The PDK used here is IHP SG13G2 with a modified .lib file: the timing, capacitance and power values were changed, while the .lef, .gds and wire RC files are unchanged. All results below are for the modified .lib, and differ from what the original PDK gives.

===== src/rtl/cmp_sched_pkg.sv =====
`default_nettype none
// ============================================================================
//  Module      : cmp_sched_pkg
//  Description : Shared definitions for the compare scheduler: requester
//                count, operand width, FSM state encoding and the packed
//                {lt, eq, gt} result codes.
//  Revision    : 1.0 - initial release
// ============================================================================
package cmp_sched_pkg;

    localparam int NUM_REQ = 4;    // number of requesters (fixed)
    localparam int W       = 2;    // operand width in bits (fixed)
    localparam int ID_W    = 2;    // width of a requester index
    localparam int CNT_W   = 8;    // completed-comparison counter width

    localparam logic [CNT_W-1:0] CNT_MAX = 8'hFF;

    typedef enum logic [1:0] {
        IDLE = 2'd0,
        CMP  = 2'd1,
        RESP = 2'd2
    } state_t;

    // Result codes, bit order {lt, eq, gt}
    localparam logic [2:0] RES_NONE = 3'b000;
    localparam logic [2:0] RES_LT   = 3'b100;
    localparam logic [2:0] RES_EQ   = 3'b010;
    localparam logic [2:0] RES_GT   = 3'b001;

endpackage : cmp_sched_pkg
`default_nettype wire


===== src/rtl/cmp2_core.sv =====
`default_nettype none
// ============================================================================
//  Module      : cmp2_core
//  Description : Purely combinational 2-bit unsigned magnitude comparator.
//  Ports       : a, b   - operands
//                lt     - a <  b
//                eq     - a == b
//                gt     - a >  b
//  Revision    : 1.0 - initial release
// ============================================================================
module cmp2_core (
    input  logic [1:0] a,
    input  logic [1:0] b,
    output logic       lt,
    output logic       eq,
    output logic       gt
);

    assign lt = (a <  b);
    assign eq = (a == b);
    assign gt = (a >  b);

endmodule : cmp2_core
`default_nettype wire


===== src/rtl/compare_scheduler.sv =====
`default_nettype none
// ============================================================================
//  Module      : compare_scheduler
//  Description : Round-robin arbiter in front of a shared 2-bit comparator.
//                One request is served per IDLE -> CMP -> RESP transaction;
//                the result is held until the consumer acknowledges it.
//  Ports       : clk, rst       - clock, asynchronous active-high reset
//                req            - per-requester compare request
//                a_in, b_in     - packed operands, requester i on [2i+1:2i]
//                res_ack        - consumer accepts the current result
//                gnt            - one-hot pulse, winner's operands captured
//                busy           - FSM not in IDLE
//                res_valid      - result valid, held until accepted
//                res_id         - owner of the current result
//                lt, eq, gt     - unsigned compare outcome
//                cmp_count      - saturating count of acknowledged results
//  Revision    : 1.0 - initial release
// ============================================================================
module compare_scheduler
    import cmp_sched_pkg::*;
(
    input  logic                 clk,
    input  logic                 rst,
    input  logic [NUM_REQ-1:0]   req,
    input  logic [NUM_REQ*W-1:0] a_in,
    input  logic [NUM_REQ*W-1:0] b_in,
    input  logic                 res_ack,
    output logic [NUM_REQ-1:0]   gnt,
    output logic                 busy,
    output logic                 res_valid,
    output logic [ID_W-1:0]      res_id,
    output logic                 lt,
    output logic                 eq,
    output logic                 gt,
    output logic [CNT_W-1:0]     cmp_count
);

    localparam logic [NUM_REQ-1:0] c_gnt_lsb = {{(NUM_REQ-1){1'b0}}, 1'b1};

    state_t             r_state;
    logic [ID_W-1:0]    r_ptr;
    logic [W-1:0]       r_op_a;
    logic [W-1:0]       r_op_b;
    logic [2:0]         r_result;
    logic [NUM_REQ-1:0] r_gnt;
    logic               r_busy;
    logic               r_res_valid;
    logic [ID_W-1:0]    r_res_id;
    logic [CNT_W-1:0]   r_cmp_count;

    logic [ID_W-1:0]    w_idx;
    logic [ID_W-1:0]    w_win_id;
    logic               w_found;
    logic               w_lt;
    logic               w_eq;
    logic               w_gt;

    // Round-robin search starting at r_ptr; the index wraps naturally in
    // ID_W bits, so the first set request in ptr, ptr+1, ... order wins.
    always_comb begin
        w_idx    = '0;
        w_win_id = '0;
        w_found  = 1'b0;
        for (int k = 0; k < NUM_REQ; k++) begin
            w_idx = r_ptr + k[ID_W-1:0];
            if (!w_found && req[w_idx]) begin
                w_found  = 1'b1;
                w_win_id = w_idx;
            end
        end
    end

    cmp2_core u_core (
        .a  (r_op_a),
        .b  (r_op_b),
        .lt (w_lt),
        .eq (w_eq),
        .gt (w_gt)
    );

    always_ff @(posedge clk or posedge rst) begin
        if (rst) begin
            r_state     <= IDLE;
            r_ptr       <= '0;
            r_op_a      <= '0;
            r_op_b      <= '0;
            r_result    <= RES_NONE;
            r_gnt       <= '0;
            r_busy      <= 1'b0;
            r_res_valid <= 1'b0;
            r_res_id    <= '0;
            r_cmp_count <= '0;
        end else begin
            case (r_state)
                IDLE: begin
                    if (|req) begin
                        r_state  <= CMP;
                        r_op_a   <= a_in[w_win_id*W +: W];
                        r_op_b   <= b_in[w_win_id*W +: W];
                        r_res_id <= w_win_id;
                        r_gnt    <= c_gnt_lsb << w_win_id;
                        r_busy   <= 1'b1;
                    end
                end
                CMP: begin
                    r_state     <= RESP;
                    r_gnt       <= '0;
                    r_result    <= {w_lt, w_eq, w_gt};
                    r_res_valid <= 1'b1;
                end
                RESP: begin
                    if (res_ack) begin
                        r_state     <= IDLE;
                        r_res_valid <= 1'b0;
                        r_result    <= RES_NONE;
                        r_busy      <= 1'b0;
                        // Winner becomes lowest priority for the next search
                        r_ptr       <= r_res_id + 1'b1;
                        if (r_cmp_count != CNT_MAX) begin
                            r_cmp_count <= r_cmp_count + 1'b1;
                        end
                    end
                end
                default: begin
                    r_state     <= IDLE;
                    r_gnt       <= '0;
                    r_busy      <= 1'b0;
                    r_res_valid <= 1'b0;
                    r_result    <= RES_NONE;
                end
            endcase
        end
    end

    assign gnt          = r_gnt;
    assign busy         = r_busy;
    assign res_valid    = r_res_valid;
    assign res_id       = r_res_id;
    assign {lt, eq, gt} = r_result;
    assign cmp_count    = r_cmp_count;

endmodule : compare_scheduler
`default_nettype wire


===== config.mk =====
export PLATFORM = ihp-sg13g2
export DESIGN_NAME = compare_scheduler
export DESIGN_NICKNAME = d
export VERILOG_FILES = /design/src/rtl/cmp_sched_pkg.sv /design/src/rtl/cmp2_core.sv /design/src/rtl/compare_scheduler.sv
export SDC_FILE = /design/constraint.sdc
export NUM_CORES = 1
export LEC_CHECK = 0
export ABC_AREA = 1
export BUFFER_PORTS_ARGS = -buffer_cell sg13g2_buf_2
export CAP_MARGIN = 10
export CORE_ASPECT_RATIO = 1.25
export CORE_MARGIN = 30
export CORE_UTILIZATION = 55
export DETAILED_ROUTE_END_ITERATION = 8
export LIB_FILES = /design/modified/sg13g2_stdcell_typ_1p20V_25C.lib
export PLACE_DENSITY_LB_ADDON = 0.1
export REMOVE_ABC_BUFFERS = 1
export SETUP_SLACK_MARGIN = 0.3
export SYNTH_ARGS = -nofsm -noshare
export SYNTH_HDL_FRONTEND = slang
export SYNTH_SLANG_ARGS = --single-unit

===== constraint.sdc =====
create_clock -name clk -period 0.9 [get_ports clk]
set_input_delay 0.045 -clock clk [delete_from_list [all_inputs] [get_ports clk]]
set_output_delay 0.045 -clock clk [all_outputs]
set_load 0.02 [all_outputs]

===== ihp-sg13g2_excerpts/config.mk =====
# From ihp-sg13g2/config.mk (excerpt)
# A value set with ?= is a default, which the design's own settings replace.
export DONT_USE_CELLS += \
sg13g2_lgcp_1 \
sg13g2_sighold \
sg13g2_slgcp_1 \
sg13g2_dfrbp_2
export IO_PLACER_V ?= Metal2
export IO_PLACER_H ?= Metal3
export MIN_ROUTING_LAYER    ?= Metal2
export MAX_ROUTING_LAYER    ?= Metal5

===== ihp-sg13g2_excerpts/tech.lef =====
# From ihp-sg13g2/lef/sg13g2_tech.lef (excerpt)
LAYER Metal1
  TYPE ROUTING ;
  DIRECTION HORIZONTAL ;
  PITCH 0.42 ;
  WIDTH 0.16 ;
END Metal1
LAYER Metal2
  TYPE ROUTING ;
  DIRECTION VERTICAL ;
  PITCH 0.48 ;
  WIDTH 0.20 ;
END Metal2
LAYER Metal3
  TYPE ROUTING ;
  DIRECTION HORIZONTAL ;
  PITCH 0.42 ;
  WIDTH 0.20 ;
END Metal3
LAYER Metal4
  TYPE ROUTING ;
  DIRECTION VERTICAL ;
  PITCH 0.48 ;
  WIDTH 0.20 ;
END Metal4
LAYER Metal5
  TYPE ROUTING ;
  DIRECTION HORIZONTAL ;
  PITCH 0.42 ;
  WIDTH 0.20 ;
END Metal5
# From ihp-sg13g2/lef/sg13g2_stdcell.lef (excerpt)
SITE CoreSite
  CLASS CORE ;
  SIZE 0.48 BY 3.78 ;
END CoreSite

===== ihp-sg13g2_excerpts/setRC.tcl =====
# From ihp-sg13g2/setRC.tcl (excerpt)
# Resistance in kohm and capacitance in pF, per um of wire. Final timing uses extracted values instead.
set_layer_rc -layer Metal2 -resistance 2.53519E-03 -capacitance 1.69121E-04
set_layer_rc -layer Metal3 -resistance 1.54329E-03 -capacitance 1.82832E-04
set_layer_rc -layer Metal4 -resistance 6.31424E-04 -capacitance 1.66454E-04
set_layer_rc -layer Metal5 -resistance 6.84051E-04 -capacitance 8.57431E-05
set_wire_rc -signal -resistance 2.07259E-03 -capacitance 1.73072E-04
set_wire_rc -clock -resistance 2.48603E-03 -capacitance 1.44812E-04

===== ihp-sg13g2_excerpts/modified/cells.lib =====
/* modified .lib: these are not the original PDK's values */
/* Excerpt of the modified library that the flow read. It holds, for a selection of cell families,
   the type with the most instances after synthesis of run 1. Some cells of the worst setup path
   after synthesis of run 1 are included. Some of that path's arcs have their delay table, with only
   the index points near the path's slews and loads. The other tables are samples, cut to their
   first index points. Everything else is left out. */
/* /design/modified/sg13g2_stdcell_typ_1p20V_25C.lib (modified) */
library (sg13g2_stdcell_typ_1p20V_25C) {
  delay_model : table_lookup;
  capacitive_load_unit (1,pf);
  leakage_power_unit : "1pW";
  time_unit : "1ns";
  voltage_unit : "1V";
  nom_voltage : 1.2;
  power_lut_template (POWER_7x7ds1) {
    variable_1 : input_transition_time;
    variable_2 : total_output_net_capacitance;
  }
  lu_table_template (TIMING_DELAY_7x7ds1) {
    variable_1 : input_net_transition;
    variable_2 : total_output_net_capacitance;
  }
  power_lut_template (passive_POWER_7x1ds1) {
    variable_1 : input_transition_time;
  }
  cell (sg13g2_a21oi_1) {
    area : 9.072;
    cell_leakage_power : 90.4368;
    pin (Y) {
      direction : "output";
      function : "!((A1*A2)+B1)";
      max_capacitance : 0.3;
      timing () {
        related_pin : "A1";
        timing_sense : negative_unate;
        timing_type : combinational;
        cell_rise (TIMING_DELAY_7x7ds1) {
          index_1 ("0.0186, 0.0966");
          index_2 ("0.001, 0.0234, 0.039");
          values ( \
            "0.0281461, 0.107222, 0.161242", \
            "0.0435887, 0.126697, 0.180971" \
          );
        }
      }
    }
    pin (A1) {
      direction : "input";
      capacitance : 0.00235086;
    }
    pin (A2) {
      direction : "input";
      capacitance : 0.0023786;
    }
    pin (B1) {
      direction : "input";
      capacitance : 0.00224507;
    }
  }
  cell (sg13g2_buf_8) {
    area : 23.5872;
    cell_leakage_power : 935.132;
    pin (X) {
      direction : "output";
      function : "A";
      max_capacitance : 2.4;
      timing () {
        related_pin : "A";
        timing_sense : positive_unate;
        timing_type : combinational;
        cell_rise (TIMING_DELAY_7x7ds1) {
          index_1 ("0.0186, 0.0966");
          index_2 ("0.001, 0.1872");
          values ( \
            "0.0346396, 0.0798008", \
            "0.0580807, 0.103971" \
          );
        }
      }
    }
    pin (A) {
      direction : "input";
      capacitance : 0.00805183;
    }
  }
  cell (sg13g2_dfrbpq_1) {
    area : 48.9888;
    cell_leakage_power : 520.726;
    pin (Q) {
      direction : "output";
      function : "IQ";
      max_capacitance : 0.3;
      timing () {
        related_pin : "CLK";
        timing_sense : non_unate;
        timing_type : rising_edge;
        cell_rise (TIMING_DELAY_7x7ds1) {
          index_1 ("0.0186, 0.0966, 0.174");
          index_2 ("0.0234, 0.039, 0.0648");
          values ( \
            "0.168383, 0.201303, 0.255924", \
            "0.197374, 0.230382, 0.284731", \
            "0.21679, 0.24979, 0.304131" \
          );
        }
      }
    }
    pin (CLK) {
      direction : "input";
      capacitance : 0.00307434;
      internal_power () {
        rise_power (passive_POWER_7x1ds1) {
          index_1 ("0.0186, 0.0966, 0.174");
          values ( \
            "0.0114887, 0.0110869, 0.0111144" \
          );
        }
      }
    }
    pin (D) {
      direction : "input";
      capacitance : 0.00157578;
    }
    pin (RESET_B) {
      direction : "input";
      capacitance : 0.00564619;
    }
    ff (IQ,IQN) {
      clear : "RESET_B'";
      clocked_on : "CLK";
      next_state : "D";
    }
  }
  cell (sg13g2_inv_1) {
    area : 5.4432;
    cell_leakage_power : 74.3438;
    pin (Y) {
      direction : "output";
      function : "!(A)";
      max_capacitance : 0.3;
      internal_power () {
        related_pin : "A";
        rise_power (POWER_7x7ds1) {
          index_1 ("0.0186, 0.0966");
          index_2 ("0.001, 0.0234, 0.039");
          values ( \
            "0.00194351, 0.00249924, 0.0024916", \
            "0.00194294, 0.00218989, 0.00228801" \
          );
        }
      }
    }
    pin (A) {
      direction : "input";
      capacitance : 0.00266673;
    }
  }
  cell (sg13g2_inv_2) {
    area : 7.2576;
    pin (Y) {
      direction : "output";
      function : "!(A)";
      max_capacitance : 0.6;
      timing () {
        related_pin : "A";
        timing_sense : negative_unate;
        timing_type : combinational;
        cell_rise (TIMING_DELAY_7x7ds1) {
          index_1 ("0.0186, 0.0966");
          index_2 ("0.001, 0.0468");
          values ( \
            "0.0143054, 0.0674417", \
            "0.0269308, 0.101373" \
          );
        }
      }
    }
    pin (A) {
      direction : "input";
      capacitance : 0.00527764;
    }
  }
  cell (sg13g2_nand2_1) {
    area : 7.2576;
    cell_leakage_power : 57.6844;
    pin (Y) {
      direction : "output";
      function : "!(A*B)";
      max_capacitance : 0.3;
      timing () {
        related_pin : "A";
        timing_sense : negative_unate;
        timing_type : combinational;
        cell_fall (TIMING_DELAY_7x7ds1) {
          index_1 ("0.0186, 0.0966");
          index_2 ("0.001, 0.0234, 0.039");
          values ( \
            "0.0165821, 0.0682781, 0.103336", \
            "0.0291122, 0.0910795, 0.126597" \
          );
        }
      }
      internal_power () {
        related_pin : "B";
        rise_power (POWER_7x7ds1) {
          index_1 ("0.0186, 0.0966, 0.174");
          index_2 ("0.001, 0.0234, 0.039");
          values ( \
            "0.00224424, 0.00241398, 0.00238558", \
            "0.00206872, 0.00225736, 0.00226334", \
            "0.00220257, 0.00218641, 0.00222911" \
          );
        }
      }
    }
    pin (A) {
      direction : "input";
      capacitance : 0.0024819;
    }
    pin (B) {
      direction : "input";
      capacitance : 0.00256118;
    }
  }
  cell (sg13g2_nand2_2) {
    area : 10.8864;
    pin (Y) {
      direction : "output";
      function : "!(A*B)";
      max_capacitance : 0.6;
      timing () {
        related_pin : "A";
        timing_sense : negative_unate;
        timing_type : combinational;
        cell_rise (TIMING_DELAY_7x7ds1) {
          index_1 ("0.0186, 0.0966, 0.174");
          index_2 ("0.001, 0.0468");
          values ( \
            "0.0112446, 0.0476812", \
            "0.0214345, 0.0711436", \
            "0.0263581, 0.0896297" \
          );
        }
        cell_fall (TIMING_DELAY_7x7ds1) {
          index_1 ("0.0186, 0.0966");
          index_2 ("0.001, 0.0468");
          values ( \
            "0.0152675, 0.0706679", \
            "0.0267653, 0.0934368" \
          );
        }
      }
    }
    pin (A) {
      direction : "input";
      capacitance : 0.00480879;
    }
    pin (B) {
      direction : "input";
      capacitance : 0.00491329;
    }
  }
  cell (sg13g2_nor2_2) {
    area : 10.8864;
    cell_leakage_power : 152.592;
    pin (Y) {
      direction : "output";
      function : "!(A+B)";
      max_capacitance : 0.3;
      timing () {
        related_pin : "B";
        timing_sense : negative_unate;
        timing_type : combinational;
        cell_rise (TIMING_DELAY_7x7ds1) {
          index_1 ("0.0186, 0.0966");
          index_2 ("0.001, 0.0234, 0.039");
          values ( \
            "0.0313715, 0.10031, 0.146425", \
            "0.0521007, 0.134574, 0.181724" \
          );
        }
      }
    }
    pin (A) {
      direction : "input";
      capacitance : 0.00499086;
    }
    pin (B) {
      direction : "input";
      capacitance : 0.00481972;
    }
  }
  cell (sg13g2_nor2b_2) {
    area : 12.7008;
    pin (Y) {
      direction : "output";
      function : "!(A+!B_N)";
      max_capacitance : 0.6;
      timing () {
        related_pin : "B_N";
        timing_sense : positive_unate;
        timing_type : combinational;
        cell_rise (TIMING_DELAY_7x7ds1) {
          index_1 ("0.0186, 0.0966, 0.174");
          index_2 ("0.001, 0.0468");
          values ( \
            "0.0793429, 0.216122", \
            "0.11775, 0.254648", \
            "0.143248, 0.280948" \
          );
        }
      }
    }
    pin (A) {
      direction : "input";
      capacitance : 0.00487762;
    }
    pin (B_N) {
      direction : "input";
      capacitance : 0.0023052;
    }
  }
  cell (sg13g2_o21ai_1) {
    area : 9.072;
    cell_leakage_power : 163.366;
    pin (Y) {
      direction : "output";
      function : "!((A1+A2)*B1)";
      max_capacitance : 0.3;
      timing () {
        related_pin : "A1";
        timing_sense : negative_unate;
        timing_type : combinational;
        cell_rise (TIMING_DELAY_7x7ds1) {
          index_1 ("0.0186, 0.0966");
          index_2 ("0.001, 0.0234");
          values ( \
            "0.0414417, 0.138649", \
            "0.0591159, 0.15874" \
          );
        }
      }
    }
    pin (A1) {
      direction : "input";
      capacitance : 0.00360756;
    }
    pin (A2) {
      direction : "input";
      capacitance : 0.00357444;
    }
    pin (B1) {
      direction : "input";
      capacitance : 0.0034343;
    }
  }
  cell (sg13g2_xnor2_1) {
    area : 14.5152;
    cell_leakage_power : 148.023;
    pin (Y) {
      direction : "output";
      function : "!(A^B)";
      max_capacitance : 0.3;
      timing () {
        related_pin : "A";
        timing_sense : non_unate;
        timing_type : combinational;
        cell_rise (TIMING_DELAY_7x7ds1) {
          index_1 ("0.0186, 0.0966, 0.174");
          index_2 ("0.001, 0.0234");
          values ( \
            "0.0446048, 0.15286", \
            "0.067189, 0.179238", \
            "0.0812187, 0.202021" \
          );
        }
      }
    }
    pin (A) {
      direction : "input";
      capacitance : 0.00477852;
    }
    pin (B) {
      direction : "input";
      capacitance : 0.00432506;
    }
  }
}

# results with the modified .lib
# The excerpt's cells in the synthesized netlist of run 1

Instances and area:

| library cell     | count | total area (um2) |
|---|---|---|
| nand2_1          | 60    | 435.5 |
| nand2_2          | 28    | 304.8 |
| dfrbpq_1         | 27    | 1322.7 |
| inv_1            | 27    | 147.0 |
| o21ai_1          | 16    | 145.2 |
| inv_2            | 5     | 36.3 |
| buf_8            | 4     | 94.3 |
| xnor2_1          | 4     | 58.1 |
| nor2_2           | 3     | 32.7 |
| a21oi_1          | 3     | 27.2 |
| nor2b_2          | 2     | 25.4 |
| other types (13) | 48    | 482.6 |
| total            | 227   | 3111.6 |

# Cell delays on the worst setup path before layout of run 1

No wires, ideal clock.

Kind: register -> register
Launch clock arrival: 0.0000 ns

Arcs:

| library cell | timing arc | edges      | input transition (ns) | load (pF) | arc delay (ns) | arrival at the output (ns) |
|---|---|---|---|---|---|---|
| dfrbpq_1     | CLK->Q     | rise->rise | 0.0000                | 0.0327    | 0.1811         | 0.1811 |
| nand3_1      | B->Y       | rise->fall | 0.1067                | 0.0090    | 0.0734         | 0.2545 |
| nor2_2       | B->Y       | fall->rise | 0.0586                | 0.0076    | 0.0644         | 0.3189 |
| nand2_1      | A->Y       | rise->fall | 0.0565                | 0.0052    | 0.0333         | 0.3522 |
| inv_2        | A->Y       | fall->rise | 0.0270                | 0.0050    | 0.0205         | 0.3727 |
| nand3_1      | A->Y       | rise->fall | 0.0156                | 0.0081    | 0.0473         | 0.4200 |
| nand2_2      | A->Y       | fall->rise | 0.0534                | 0.0073    | 0.0216         | 0.4416 |
| nand2_2      | A->Y       | rise->fall | 0.0174                | 0.0198    | 0.0377         | 0.4793 |
| nand3_1      | A->Y       | fall->rise | 0.0382                | 0.0067    | 0.0269         | 0.5063 |
| nor2b_2      | B_N->Y     | rise->rise | 0.0317                | 0.0016    | 0.0875         | 0.5938 |

Arrival: 0.5938 ns
Data required time: 0.8101 ns
Setup slack: 0.2163 ns

# results with the modified .lib
==> metrics.md, run 1 <==
| Metric | Value |
|---|---|
| Run status | finished, final reports clean |
| Reg2Reg Setup Slack | between 0.15 and 0.2 ns |
| Post-CTS clock slew at the launch and capture registers of the worst setup and hold paths | roughly 0.030 ns |
| Largest buffer count on any clock path | 2 |
| Vias in the first global route | roughly 1600 |
| Antenna-violating nets left | 0 |
| Worst clock skew | 0.00103 ns |
| Maximum number of pins on one net before global-route repair | 9 |
| Pwr Density | about 1700 nW/um^2 |
| Final-report hold violation count | 0 |
| Worst endpoint required time | slightly above 0.9 ns |
| Metal4 WL post-DR | 51 um |
| Number of placement rows | 22 |
| Internal Dissipation | 0.00455 W |
| CTS buffer count | 5 |
| Slew headroom | 91.6% |
| Switching component of the power | 0.00232 W |
| Remaining DRCs | 0 |
| Non-Filler Cell Area, Final | just under 4000 sq um |
| Final weighted congestion of routability-driven global placement | 0.518 |
| Final setup TNS | 0 ns |
| Overall routed net length | about 6.6 mm |
| Max Clk Rate | between 1000 and 1500 MHz |
| Worst path most repeated cell | sg13g2_nand2_2 |
| First element of the critical path | r_ptr[0]$_DFFE_PP0P_ |
| Reg2Reg Launch Point | r_ptr[0]$_DFFE_PP0P_ |
| Cells after synthesis | 227 |
| Proportion of power drawn by the clock network | 7.5% |
| Detailed-route wire length per cell | 21.3 um |
| Cell breakdown of the critical path | inv_4 > buf_2 > nand2_2 > nand2_2 > nand2_2 > nand2_2 > nand2b_1 > nand2b_1 > nand2_2 > buf_1 > buf_1 > buf_1 > o21ai_1 |
| Net switching fraction of the power | between 30 and 40% |
| Cell type of the slowest stage on the worst timing path | sg13g2_dfrbpq_2 |
| Die area | 18300 sq um |
| Root buffer cell | sg13g2_buf_4 |
| Global-route usage over all layers | 4.90% |
| Syn-to-layout area delta | 26.4% |
| Nets@finish | around 330 |
| Leading cell types in the layout, fill and taps excluded | 54 x sg13g2_nand2_1, 45 x sg13g2_buf_2, 34 x sg13g2_nand2_2 |
| Slowest Stage Delay on Critical Path | 0.16 ns |
| Number of vias per cell after detailed routing | around 5.3 |
| Cells on worst reg2reg path | 13 |
| Initial antenna violation count | 0 |
| Metal2 wire length | 3.76 mm |
| CTS tree | built |
| Worst R2R End | gnt[2]$_DFFE_PP0P_ |
| Source-to-sink clock delay at the later pin of the worst-skew pair | roughly 0.11 ns |
| Metal3 layer wire length in the routed design | 2.79 mm |
| Most common cell after layout, fill and taps aside | sg13g2_nand2_1 |
| Pre-CTS setup slack | slightly above 0.08 ns |
| Maximum fanout along the worst path | 6 |
| Worst IR drop on VDD | 25500 uV |
| Count of boundary I/O pins | 42 |
| Diode count | 0 |
| Die height | approximately 140 um |
| Fraction of the yosys area taken by sequential cells | 42.5% |
| RSZ-0062 raised after global routing | yes |
| Post-layout min period | between 0.7 and 0.8 ns |
| Number of endpoints failing setup at the final stage | 0 |
| Max-cap viol count | 0 |
| Yosys Warn Count | 1 |
| Worst endpoint data arrival time | 0.75 ns |
| Detailed-placement wirelength estimate | ~5 mm |
| Worst Path Class, Setup | flip-flop to flip-flop |
| Vias | ~1600 |
| Top Layer Used | Metal4 |
| Max-fanout violation count | 0 |
| H-tree lvl count | 2 |
| Wire length of the first global-routing pass | 10.2 mm |
| Gr ovfl total | 0 |
| Post-layout worst setup margin | between 0.15 and 0.2 ns |
| Element type at the critical path start | flip-flop |
| Avg Inst Size Synth | about 14 sq um |
| Static power due to leakage | approximately 110 nW |
| Transition time at the pin with the least slew margin | 0.211 ns |
| Comb power frac | about 55% |
| Number of sinks handled by clock tree synthesis | 27 |
| Post-Syn Area | 3110 sq um |
| Pre-Repair DR Iteration Count | 4 |
| Final critical-path share of the clock period | between 80% and 90% |
| Initial Utilization | 56.1% |
| Seq cells post-synth | 27 |
| Endpoint type of the worst setup path | flip-flop |
| Setup crit end | gnt[2]$_DFFE_PP0P_ |
| IO Port Bufs | 41 |
| Unique masters post-synth | 24 |
| Core Box Area | between 5000 and 6000 sq um |
| Tap Count | 0 |
| Share of final-layout standard cells stronger than drive strength 1 | 38.7% |
| Cell area reported after detailed placement | 3450 sq um |
| Proportion of power drawn by flip-flops and latches | between 30% and 40% |
| HP Class | input pin to flip-flop |
| Floorplan die width | between 100 and 150 um |
| Starting DRT DRC Count | 80 |
| Final-report max-slew violation count | 0 |
| Fill cells | roughly 280 |
==> through the flow <==
stage | utilization [%] | hold WS [ns] | std cells | power, W
after CTS | 69.5 | 0.0549 | 306 | 0.00672
after global routing | 70.9 | 0.0586 | 310 | 0.00734
after global placement | 62.3 | 0.177 | 273 | 0.00538
after floorplan | - | 0.129 | 221 | 0.00457
after detailed placement | 62.3 | 0.176 | 273 | 0.00542
final | 70.9 | 0.0600 | 310 | 0.00687
==> layer usage <==
metal   GRT usage (%)  vias up
Metal1              -      899
Metal5              0        -
Metal4         0.0245        0
Metal3           7.57       19
Metal2           12.5      725
==> flip-flops by register name, summed over array words and instances (netlist names) <==
| signal | count |
|---|---|
| r_op_a | 2 |
| cmp_count | 8 |
| busy | 1 |
| res_id | 2 |
| gnt | 4 |
| r_ptr | 2 |
| r_state | 2 |
| r_op_b | 2 |
| r_result | 3 |
| res_valid | 1 |
==> power by group through the flow <==
stage / clock network (W) / logic [W] / registers, W
detailed placement: 0 / 0.00282 / 0.00261
finish: 0.000518 / 0.00375 / 0.00260
CTS: 0.000528 / 0.00360 / 0.00259
global placement: 0 / 0.00278 / 0.00260
global route: 0.000563 / 0.00414 / 0.00264
floorplan: 0 / 0.00185 / 0.00272
==> repair_timing <==
action | in CTS | in global routing
gates cloned | 0 | 0
setup buffers | 27 | 4
pin swaps | 7 | 6
setup endpoints to repair | 18 | 19
hold buffers | 0 | 0
resized for setup | 26 | 9
==> worst min-delay path by stage <==
stage / start / endpoint / slack (ns) / cells after the start
3_5_place_dp: res_ack / r_state[1]$_DFFE_PP0P_ / 0.18 / 3
2_1_floorplan: res_ack / r_state[1]$_DFFE_PP0P_ / 0.13 / 2
3_3_place_gp: res_ack / r_state[1]$_DFFE_PP0P_ / 0.18 / 3
4_1_cts: res_ack / r_state[1]$_DFFE_PP0P_ / 0.05 / 3
6_report: res_ack / r_state[1]$_DFFE_PP0P_ / 0.06 / 3
5_1_grt: res_ack / r_state[1]$_DFFE_PP0P_ / 0.06 / 3
==> final cells by class <==
class | instances | area, sq um | area share [%]
inverters | 34 | 212 | 5.40
flip-flops and latches | 27 | 1330 | 33.9
multi-input cells | 160 | 1500 | 38.2
repair buffers | 83 | 797 | 20.3
clock buffers | 6 | 87.1 | 2.22
==> cell usage after synthesis <==
cell type	number	area, sq um
sg13g2_nand2b_1	6	54.4
sg13g2_nor2_2	3	32.7
sg13g2_buf_8	4	94.3
sg13g2_a21oi_2	1	14.5
sg13g2_nand2b_2	1	14.5
sg13g2_dfrbpq_1	27	1320
sg13g2_nand2_1	60	435
sg13g2_a21oi_1	3	27.2
sg13g2_nand4_1	1	10.9
sg13g2_xnor2_1	4	58.1
sg13g2_inv_1	27	147
sg13g2_nand2_2	28	305
sg13g2_xor2_1	1	14.5
sg13g2_nand3b_1	2	25.4
sg13g2_a22oi_1	2	21.7
sg13g2_inv_4	2	21.8
sg13g2_nor2b_2	2	25.4
sg13g2_a21o_1	1	12.7
sg13g2_inv_2	5	36.3
sg13g2_nor4_2	1	21.8
sg13g2_nor2_1	1	7.26
sg13g2_buf_2	2	18.1
sg13g2_o21ai_1	16	145
sg13g2_nand3_1	27	245
==> logic make-up after synthesis <==
kind of cell    Yosys count  synth area share [%]
xor+xnor                  5                  2.33
simple gates            132                  37.8
buf+inv                  40                  10.2
compound gates           23                  7.11
flops                    27                  42.5
==> critical path, delay by kind of cell, from the launching register on <==
kind,cells,cell delay (ns)
AO/OA/AOI/OAI,1,0.06
buffers and inverters,5,0.22
flip-flops,1,0.16
AND/OR/NAND/NOR,7,0.18
Note: power is estimated with default switching activity, not from simulation.
==> run 2: changes to the inputs <==
==> constraint.sdc (replaced) <==
create_clock -name clk -period 0.8 [get_ports clk]
set_input_delay 0.04 -clock clk [delete_from_list [all_inputs] [get_ports clk]]
set_output_delay 0.04 -clock clk [all_outputs]
set_load 0.02 [all_outputs]
# results with the modified .lib
==> run 2 against run 1 <==
Compared with the run above: sequential cell count is the same; first-iteration DRC count is 14% lower; clock skew about the same; cell area is 2.0% higher; core utilization up 1.4 points; hold slack got worse by 0.0098 ns; global-route usage about the same; critical path depth up 4; critical endpoint is now r_op_b[0]$_DFFE_PP0P_.
==> metrics.md, run 2 (synthesis gave the netlist of run 1 again) <==
| Metric | Value |
|---|---|
| Final critical-path share of the clock period | 92.7% |
| Most common cell after layout, fill and taps aside | sg13g2_nand2_1 |
| Number of flip-flops under the largest register name | 8 |
| Pre-Repair DR Iteration Count | 4 |
| Worst Path Class, Setup | flip-flop to flip-flop |
| Maximum number of pins on one net before global-route repair | 9 |
| Nets@finish | around 340 |
| Detailed-placement wirelength estimate | approximately 5.1 mm |
| Antenna-violating nets left | 0 |
| Die area | 18300 sq um |
| Element type at the critical path start | flip-flop |
| RSZ-0062 raised after global routing | yes |
| Largest delay share family, worst path | simple AND/OR/NAND/NOR gates |
| Cell type of the slowest stage on the worst timing path | sg13g2_dfrbpq_2 |
| Floorplan die width | between 100 and 150 um |
| Hold-fix buffer count after cts | 0 |
| Worst path most repeated cell | sg13g2_nand2_2 |
| Final weighted congestion of routability-driven global placement | around 0.51 |
| Number of sinks handled by clock tree synthesis | 27 |
| Non-Filler Cell Area, Final | between 4000 and 5000 sq um |
| Static power due to leakage | ~110 nW |
| Worst endpoint required time | between 0.8 and 0.9 ns |
| Max-fanout violation count | 0 |
| Largest buffer count on any clock path | 2 |
| Final setup TNS | 0 ns |
| Vias in the first global route | ~1600 |
| Tap Count | 0 |
| Gr ovfl total | 0 |
| Post-CTS clock slew at the launch and capture registers of the worst setup and hold paths | 0.03 ns |
| Maximum fanout along the worst path | 7 |
| Root buffer cell | sg13g2_buf_4 |
| Number of endpoints failing setup at the final stage | 0 |
| Detailed-route wire length per cell | between 20 and 25 um |
| Transition time at the pin with the least slew margin | around 0.18 ns |
| Wire length of the first global-routing pass | approximately 10 mm |
| Diode count | 0 |
| IO Port Bufs | 41 |
| CTS tree | built |
| Vias | between 1500 and 2000 |
| Share of final-layout standard cells stronger than drive strength 1 | between 30% and 40% |
| H-tree lvl count | 2 |
| Remaining DRCs | 0 |
| Syn-to-layout area delta | 28.9% |
| Utilization of the core after routing | between 70% and 80% |
| Number of placement rows | 22 |
| Logic depth of the worst path, buffers included | 17 |
| Cells on worst reg2reg path | 17 |
| Count of boundary I/O pins | 42 |
| Worst IR drop on VDD | 38500 uV |
| Number of vias per cell after detailed routing | about 5.1 |
| Initial Utilization | between 50% and 60% |
| Worst clock skew | 0.000667 ns |
| Max-cap viol count | 0 |
| Slew headroom | roughly 93% |
| Number of stages on the worst hold path | 3 |
| Cell breakdown of the critical path | inv_4 > buf_2 > nand2_2 > nand2_2 > nand2_2 > nand2_2 > nand2b_1 > nand2b_1 > nand2_2 > inv_4 > buf_1 > nand3_1 > nand2_2 > inv_2 > nand2_2 > nand2_2 > nand2_2 |
| Initial antenna violation count | 0 |
| Die height | between 100 and 150 um |
| Max Clk Rate | between 1000 and 1500 MHz |
| Final total power | between 0.007 and 0.008 W |
| Cell area reported after detailed placement | about 3500 sq um |
| Fill cells | about 290 |
| Leading cell types in the layout, fill and taps excluded | 50 x sg13g2_nand2_1, 47 x sg13g2_buf_2, 38 x sg13g2_nand2_2 |
| Starting DRT DRC Count | roughly 70 |
| Endpoint type of the worst setup path | flip-flop |
| Core Box Area | about 5500 sq um |
| Slowest Stage Delay on Critical Path | approximately 0.16 ns |
| Final-report hold violation count | 0 |
| Worst endpoint data arrival time | 0.77 ns |
| Post-layout min period | ~0.74 ns |
| Worst path buffer plus inverter count | 5 |
| HP Class | input pin to flip-flop |
| CTS buffer count | 5 |
| Pwr Density | roughly 1900 nW/um^2 |
| Global-route usage over all layers | under 10% |
| Run status | finished, final reports clean |
| Final-report max-slew violation count | 0 |
| Overall routed net length | 6.48 mm |
| Source-to-sink clock delay at the later pin of the worst-skew pair | between 0.1 and 0.15 ns |
run 2: cell types whose count changed in the layout (fill, tap and decap cells not counted):
| cell | change |
|---|---|
| sg13g2_inv_1 | +1 |
| sg13g2_buf_1 | +4 |
| sg13g2_nand2_2 | +4 |
| sg13g2_a21oi_2 | -1 |
| sg13g2_buf_8 | +1 |
| sg13g2_a21oi_1 | +1 |
| sg13g2_buf_2 | +2 |
| sg13g2_inv_2 | -1 |
| sg13g2_nand2_1 | -4 |
run 2: routing by layer:
layer	wire [um]	part of all wire, %	GRT usage, %	vias up
Metal5	0	0	0	-
Metal1	-	-	-	910
Metal4	139	2.1	0	0
Metal2	3770	58	12.9	669
Metal3	2560	40	7.20	27
run 2: final cells by class:
| cell class | count | area [sq um] | share of cell area, % |
|---|---|---|---|
| inverters | 34 | 210 | 5.25 |
| repair buffers | 90 | 867 | 21.6 |
| flip-flops and latches | 27 | 1330 | 33.3 |
| clock buffers | 6 | 87.1 | 2.17 |
| multi-input cells | 160 | 1510 | 37.7 |
run 2: metrics by stage:
stage	cells	hold slack, ns	setup WS [ns]
finish	317	0.0502	0.0588
global route	317	0.0651	0.00353
CTS	310	0.0458	0.0884
detailed placement	279	0.169	0.0382
global placement	279	0.171	0.0612
floorplan	221	0.124	0.0305
run 2: where the power goes:
part / total, W / internal, W / switching [W]
clock network: 0.000581 / 0.000296 / 0.000285
registers: 0.00290 / 0.00269 / 0.000206
logic: 0.00433 / 0.00220 / 0.00213
run 2: worst paths after layout:
check | start | to | slack, ns
worst max-delay path | r_ptr[0]$_DFFE_PP0P_ | r_op_b[0]$_DFFE_PP0P_ | 0.06
worst min-delay path | res_ack | r_state[1]$_DFFE_PP0P_ | 0.05
worst max register to register | r_ptr[0]$_DFFE_PP0P_ | r_op_b[0]$_DFFE_PP0P_ | 0.06
worst min register to register | r_op_b[0]$_DFFE_PP0P_ | r_op_b[0]$_DFFE_PP0P_ | 0.20
max in group asynchronous | rst | cmp_count[6]$_DFFE_PP0P_ | 0.47
min in group asynchronous | rst | r_state[1]$_DFFE_PP0P_ | 0.15
run 2: what timing repair did:
action,CTS,global route
hold endpoints to repair,0,0
resized for setup,20,17
setup buffers,25,7
gates cloned,0,0
setup endpoints to repair,20,24
pin swaps,8,9
run 2: tightest hold or removal path, cell delays in order:
cell and delay (ns):
sg13g2_buf_2 0.03, sg13g2_nand3b_1 0.04, sg13g2_nand2_1 0.03
==> run 3: changes to the inputs <==
--- a/config.mk
+++ b/config.mk
@@ -7,14 +7,13 @@
 export LEC_CHECK = 0
 export ABC_AREA = 1
 export BUFFER_PORTS_ARGS = -buffer_cell sg13g2_buf_2
-export CAP_MARGIN = 10
+export CAP_MARGIN = 25
 export CORE_ASPECT_RATIO = 1.25
 export CORE_MARGIN = 30
-export CORE_UTILIZATION = 55
+export CORE_UTILIZATION = 59
 export DETAILED_ROUTE_END_ITERATION = 8
 export LIB_FILES = /design/modified/sg13g2_stdcell_typ_1p20V_25C.lib
 export PLACE_DENSITY_LB_ADDON = 0.1
-export REMOVE_ABC_BUFFERS = 1
 export SETUP_SLACK_MARGIN = 0.3
 export SYNTH_ARGS = -nofsm -noshare
 export SYNTH_HDL_FRONTEND = slang
==> constraint.sdc (replaced) <==
create_clock -name clk -period 0.94 [get_ports clk]
set_input_delay 0.047 -clock clk [delete_from_list [all_inputs] [get_ports clk]]
set_output_delay 0.047 -clock clk [all_outputs]
set_load 0.02 [all_outputs]
# results with the modified .lib
==> run 3 against run 2 <==
Compared with the run above: sequential share of layout area about the same; maximum frequency shrank 1.8%; hold slack better by 0.0044 ns; wire length rose by 4.2%; highest routed layer unchanged.
==> metrics.md, run 3 (synthesis gave the netlist of run 1 again) <==
| Metric | Value |
|---|---|
| Run status | finished, final reports clean |
| Maximum number of pins on one net before global-route repair | 9 |
| Layer with the highest usage | Metal2 |
| Initial Utilization | approximately three fifths |
| Switching component of the power | 0.00231 W |
| Comb power frac | between 50% and 60% |
| Proportion of power drawn by flip-flops and latches | 36.6% |
| Max Clk Rate | around 1300 MHz |
| Count of boundary I/O pins | 42 |
| Metal2 wire length | just over 4 mm |
| Initial antenna violation count | 0 |
| Global-route usage over all layers | under 10% |
| Nets in the synthesized netlist | 250 |
| Core Box Area | about 5100 sq um |
| Worst endpoint data arrival time | just under 0.8 ns |
| Gr ovfl total | 0 |
| Vias | approximately 1700 |
| HP Class | input pin to flip-flop |
| Worst endpoint required time | roughly 0.98 ns |
| Internal Dissipation | ~0.0045 W |
| Worst clock skew | a little over 0.003 ns |
| Die height | ~140 um |
| Number of placement rows | 21 |
| Max-cap viol count | 0 |
| Number of vias per cell after detailed routing | approximately 5.3 |
| Detailed-placement wirelength estimate | a little under 5 mm |
| Overall routed net length | between 6 and 7 mm |
| Detailed-route wire length per cell | ~22 um |
| Floorplan die width | 125 um |
| Proportion of power drawn by the clock network | approximately 7.9% |
| Net switching fraction of the power | between 30% and 40% |
| Wire length of the first global-routing pass | slightly above 10 mm |
| Root buffer cell | sg13g2_buf_4 |
| CTS buffer count | 5 |
| Die area | 17600 sq um |
| Element type at the critical path start | flip-flop |
| Largest buffer count on any clock path | 2 |
| Metal4 WL post-DR | around 86 um |
| Metal3 layer wire length in the routed design | 2.63 mm |
| Share of final-layout standard cells stronger than drive strength 1 | 42.3% |
| Most common cell after layout, fill and taps aside | sg13g2_buf_2 |
| Number of sinks handled by clock tree synthesis | 27 |
| Nets@finish | roughly 330 |
| Cell area reported after detailed placement | around 3500 sq um |
| Metal2 GRT Util | between 10% and 20% |
| Post-layout min period | ~0.75 ns |
| Endpoint type of the worst setup path | flip-flop |
| Pwr Density | between 1500 and 2000 nW/um^2 |
| Minimum hold slack | between 0.05 and 0.06 ns |
| Pre-Repair DR Iteration Count | 4 |
| Source-to-sink clock delay at the later pin of the worst-skew pair | ~0.12 ns |
| Remaining DRCs | 0 |
| Number of flip-flops under the largest register name | 8 |
| Syn-to-layout area delta | 28.6% |
| Routing usage on Metal3 | 7.54% |
| Maximum fanout along the worst path | 7 |
| CTS tree | built |
| Slew headroom | around nine tenths |
| Starting DRT DRC Count | between 100 and 150 |
| RSZ-0062 raised after global routing | yes |
| Static power due to leakage | around 90 nW |
| Transition time at the pin with the least slew margin | approximately 0.21 ns |
| Leading cell types in the layout, fill and taps excluded | 49 x sg13g2_buf_2, 46 x sg13g2_nand2_1, 42 x sg13g2_nand2_2 |
| Worst Path Class, Setup | flip-flop to flip-flop |
| Post-CTS clock slew at the launch and capture registers of the worst setup and hold paths | about 0.030 ns |
| Final setup TNS | 0 ns |
| Final critical-path share of the clock period | ~80% |
| IO Port Bufs | 41 |
| Number of endpoints failing setup at the final stage | 0 |
| Diode count | 0 |
| Non-Filler Cell Area, Final | ~4000 sq um |
| Metal4 demand-to-capacity share in global routing | 0% |
| Worst IR drop on VDD | roughly 23000 uV |
| Tap Count | 0 |
| H-tree lvl count | 2 |
| Final weighted congestion of routability-driven global placement | a little over 0.5 |
| Antenna-violating nets left | 0 |
| Vias in the first global route | around 1600 |
| Max-fanout violation count | 0 |
| Final-report max-slew violation count | 0 |
| Final-report hold violation count | 0 |
## run 3: cell types whose count changed in the layout (fill, tap and decap cells not counted)
cell             previous run  this run
sg13g2_nand2_1             50        46
sg13g2_buf_1               34        28
sg13g2_buf_2               47        49
sg13g2_dfrbpq_1            21        22
sg13g2_inv_1               24        22
sg13g2_a21oi_1              3         2
sg13g2_buf_8                7         8
sg13g2_nand2_2             38        42
sg13g2_a21oi_2              1         2
sg13g2_inv_2                8        10
sg13g2_buf_4                8         6
sg13g2_dfrbpq_2             6         5
## run 3: routing by layer
layer	up-vias	share of wire [%]
Metal1	905	-
Metal4	0	1.3
Metal5	-	0
Metal2	715	60
Metal3	30	39
## run 3: metrics by stage
step	std cells	util, %	power (W)	setup WS [ns]
3_3_place_gp	274	67.9	0.00514	0.143
4_1_cts	306	75.5	0.00627	0.196
3_5_place_dp	274	67.9	0.00519	0.126
2_1_floorplan	227	-	0.00471	0.293
5_1_grt	312	78.4	0.00720	0.137
6_report	312	78.4	0.00680	0.185
## run 3: what timing repair did
item,in CTS,in global routing
hold buffers,0,0
pin swaps,9,18
setup buffers,24,6
setup endpoints to repair,16,17
gates resized for setup,27,21
## run 3: path summary, 6_finish.rpt
kind,from,to,slack (ns),depth (start not counted)
min in group asynchronous,rst,cmp_count[5]$_DFFE_PP0P_,0.17,2
worst max register to register,r_ptr[0]$_DFFE_PP0P_,r_op_b[0]$_DFFE_PP0P_,0.19,17
worst min register to register,r_op_b[1]$_DFFE_PP0P_,r_op_b[1]$_DFFE_PP0P_,0.20,2
worst min-delay path,res_ack,r_state[1]$_DFFE_PP0P_,0.05,3
worst max-delay path,r_ptr[0]$_DFFE_PP0P_,r_op_b[0]$_DFFE_PP0P_,0.19,17
max in group asynchronous,rst,gnt[0]$_DFFE_PP0P_,0.59,3
## run 3: cell type report
type / count / area, sq um
Clock buffer: 8 / 102
Fill cell: 234 / 1100
Inverter: 34 / 214
Multi-Input combinational cell: 160 / 1530
Sequential cell: 27 / 1330
Timing Repair Buffer: 83 / 822
## run 3: worst max-delay path: stages, from the launching register on
cell	delay (ns)
sg13g2_dfrbpq_2	0.16
sg13g2_inv_4	0.03
sg13g2_buf_2	0.04
sg13g2_nand2_2	0.02
sg13g2_nand2_2	0.03
sg13g2_nand2_2	0.02
sg13g2_nand2_2	0.03
sg13g2_nand2b_1	0.04
sg13g2_nand2b_1	0.02
sg13g2_nand2_2	0.05
sg13g2_buf_8	0.05
sg13g2_buf_8	0.04
sg13g2_nand3_1	0.02
sg13g2_nand2_2	0.03
sg13g2_inv_2	0.02
sg13g2_nand2_2	0.02
sg13g2_nand2_2	0.02
sg13g2_nand2_2	0.02
## run 3: power by group through the flow
stage | Sequential (W) | Combinational (W) | Clock, W
detailed placement | 0.00251 | 0.00268 | 0
global placement | 0.00250 | 0.00264 | 0
finish | 0.00249 | 0.00378 | 0.000536
floorplan | 0.00261 | 0.00210 | 0
CTS | 0.00248 | 0.00325 | 0.000543
global route | 0.00252 | 0.00411 | 0.000580
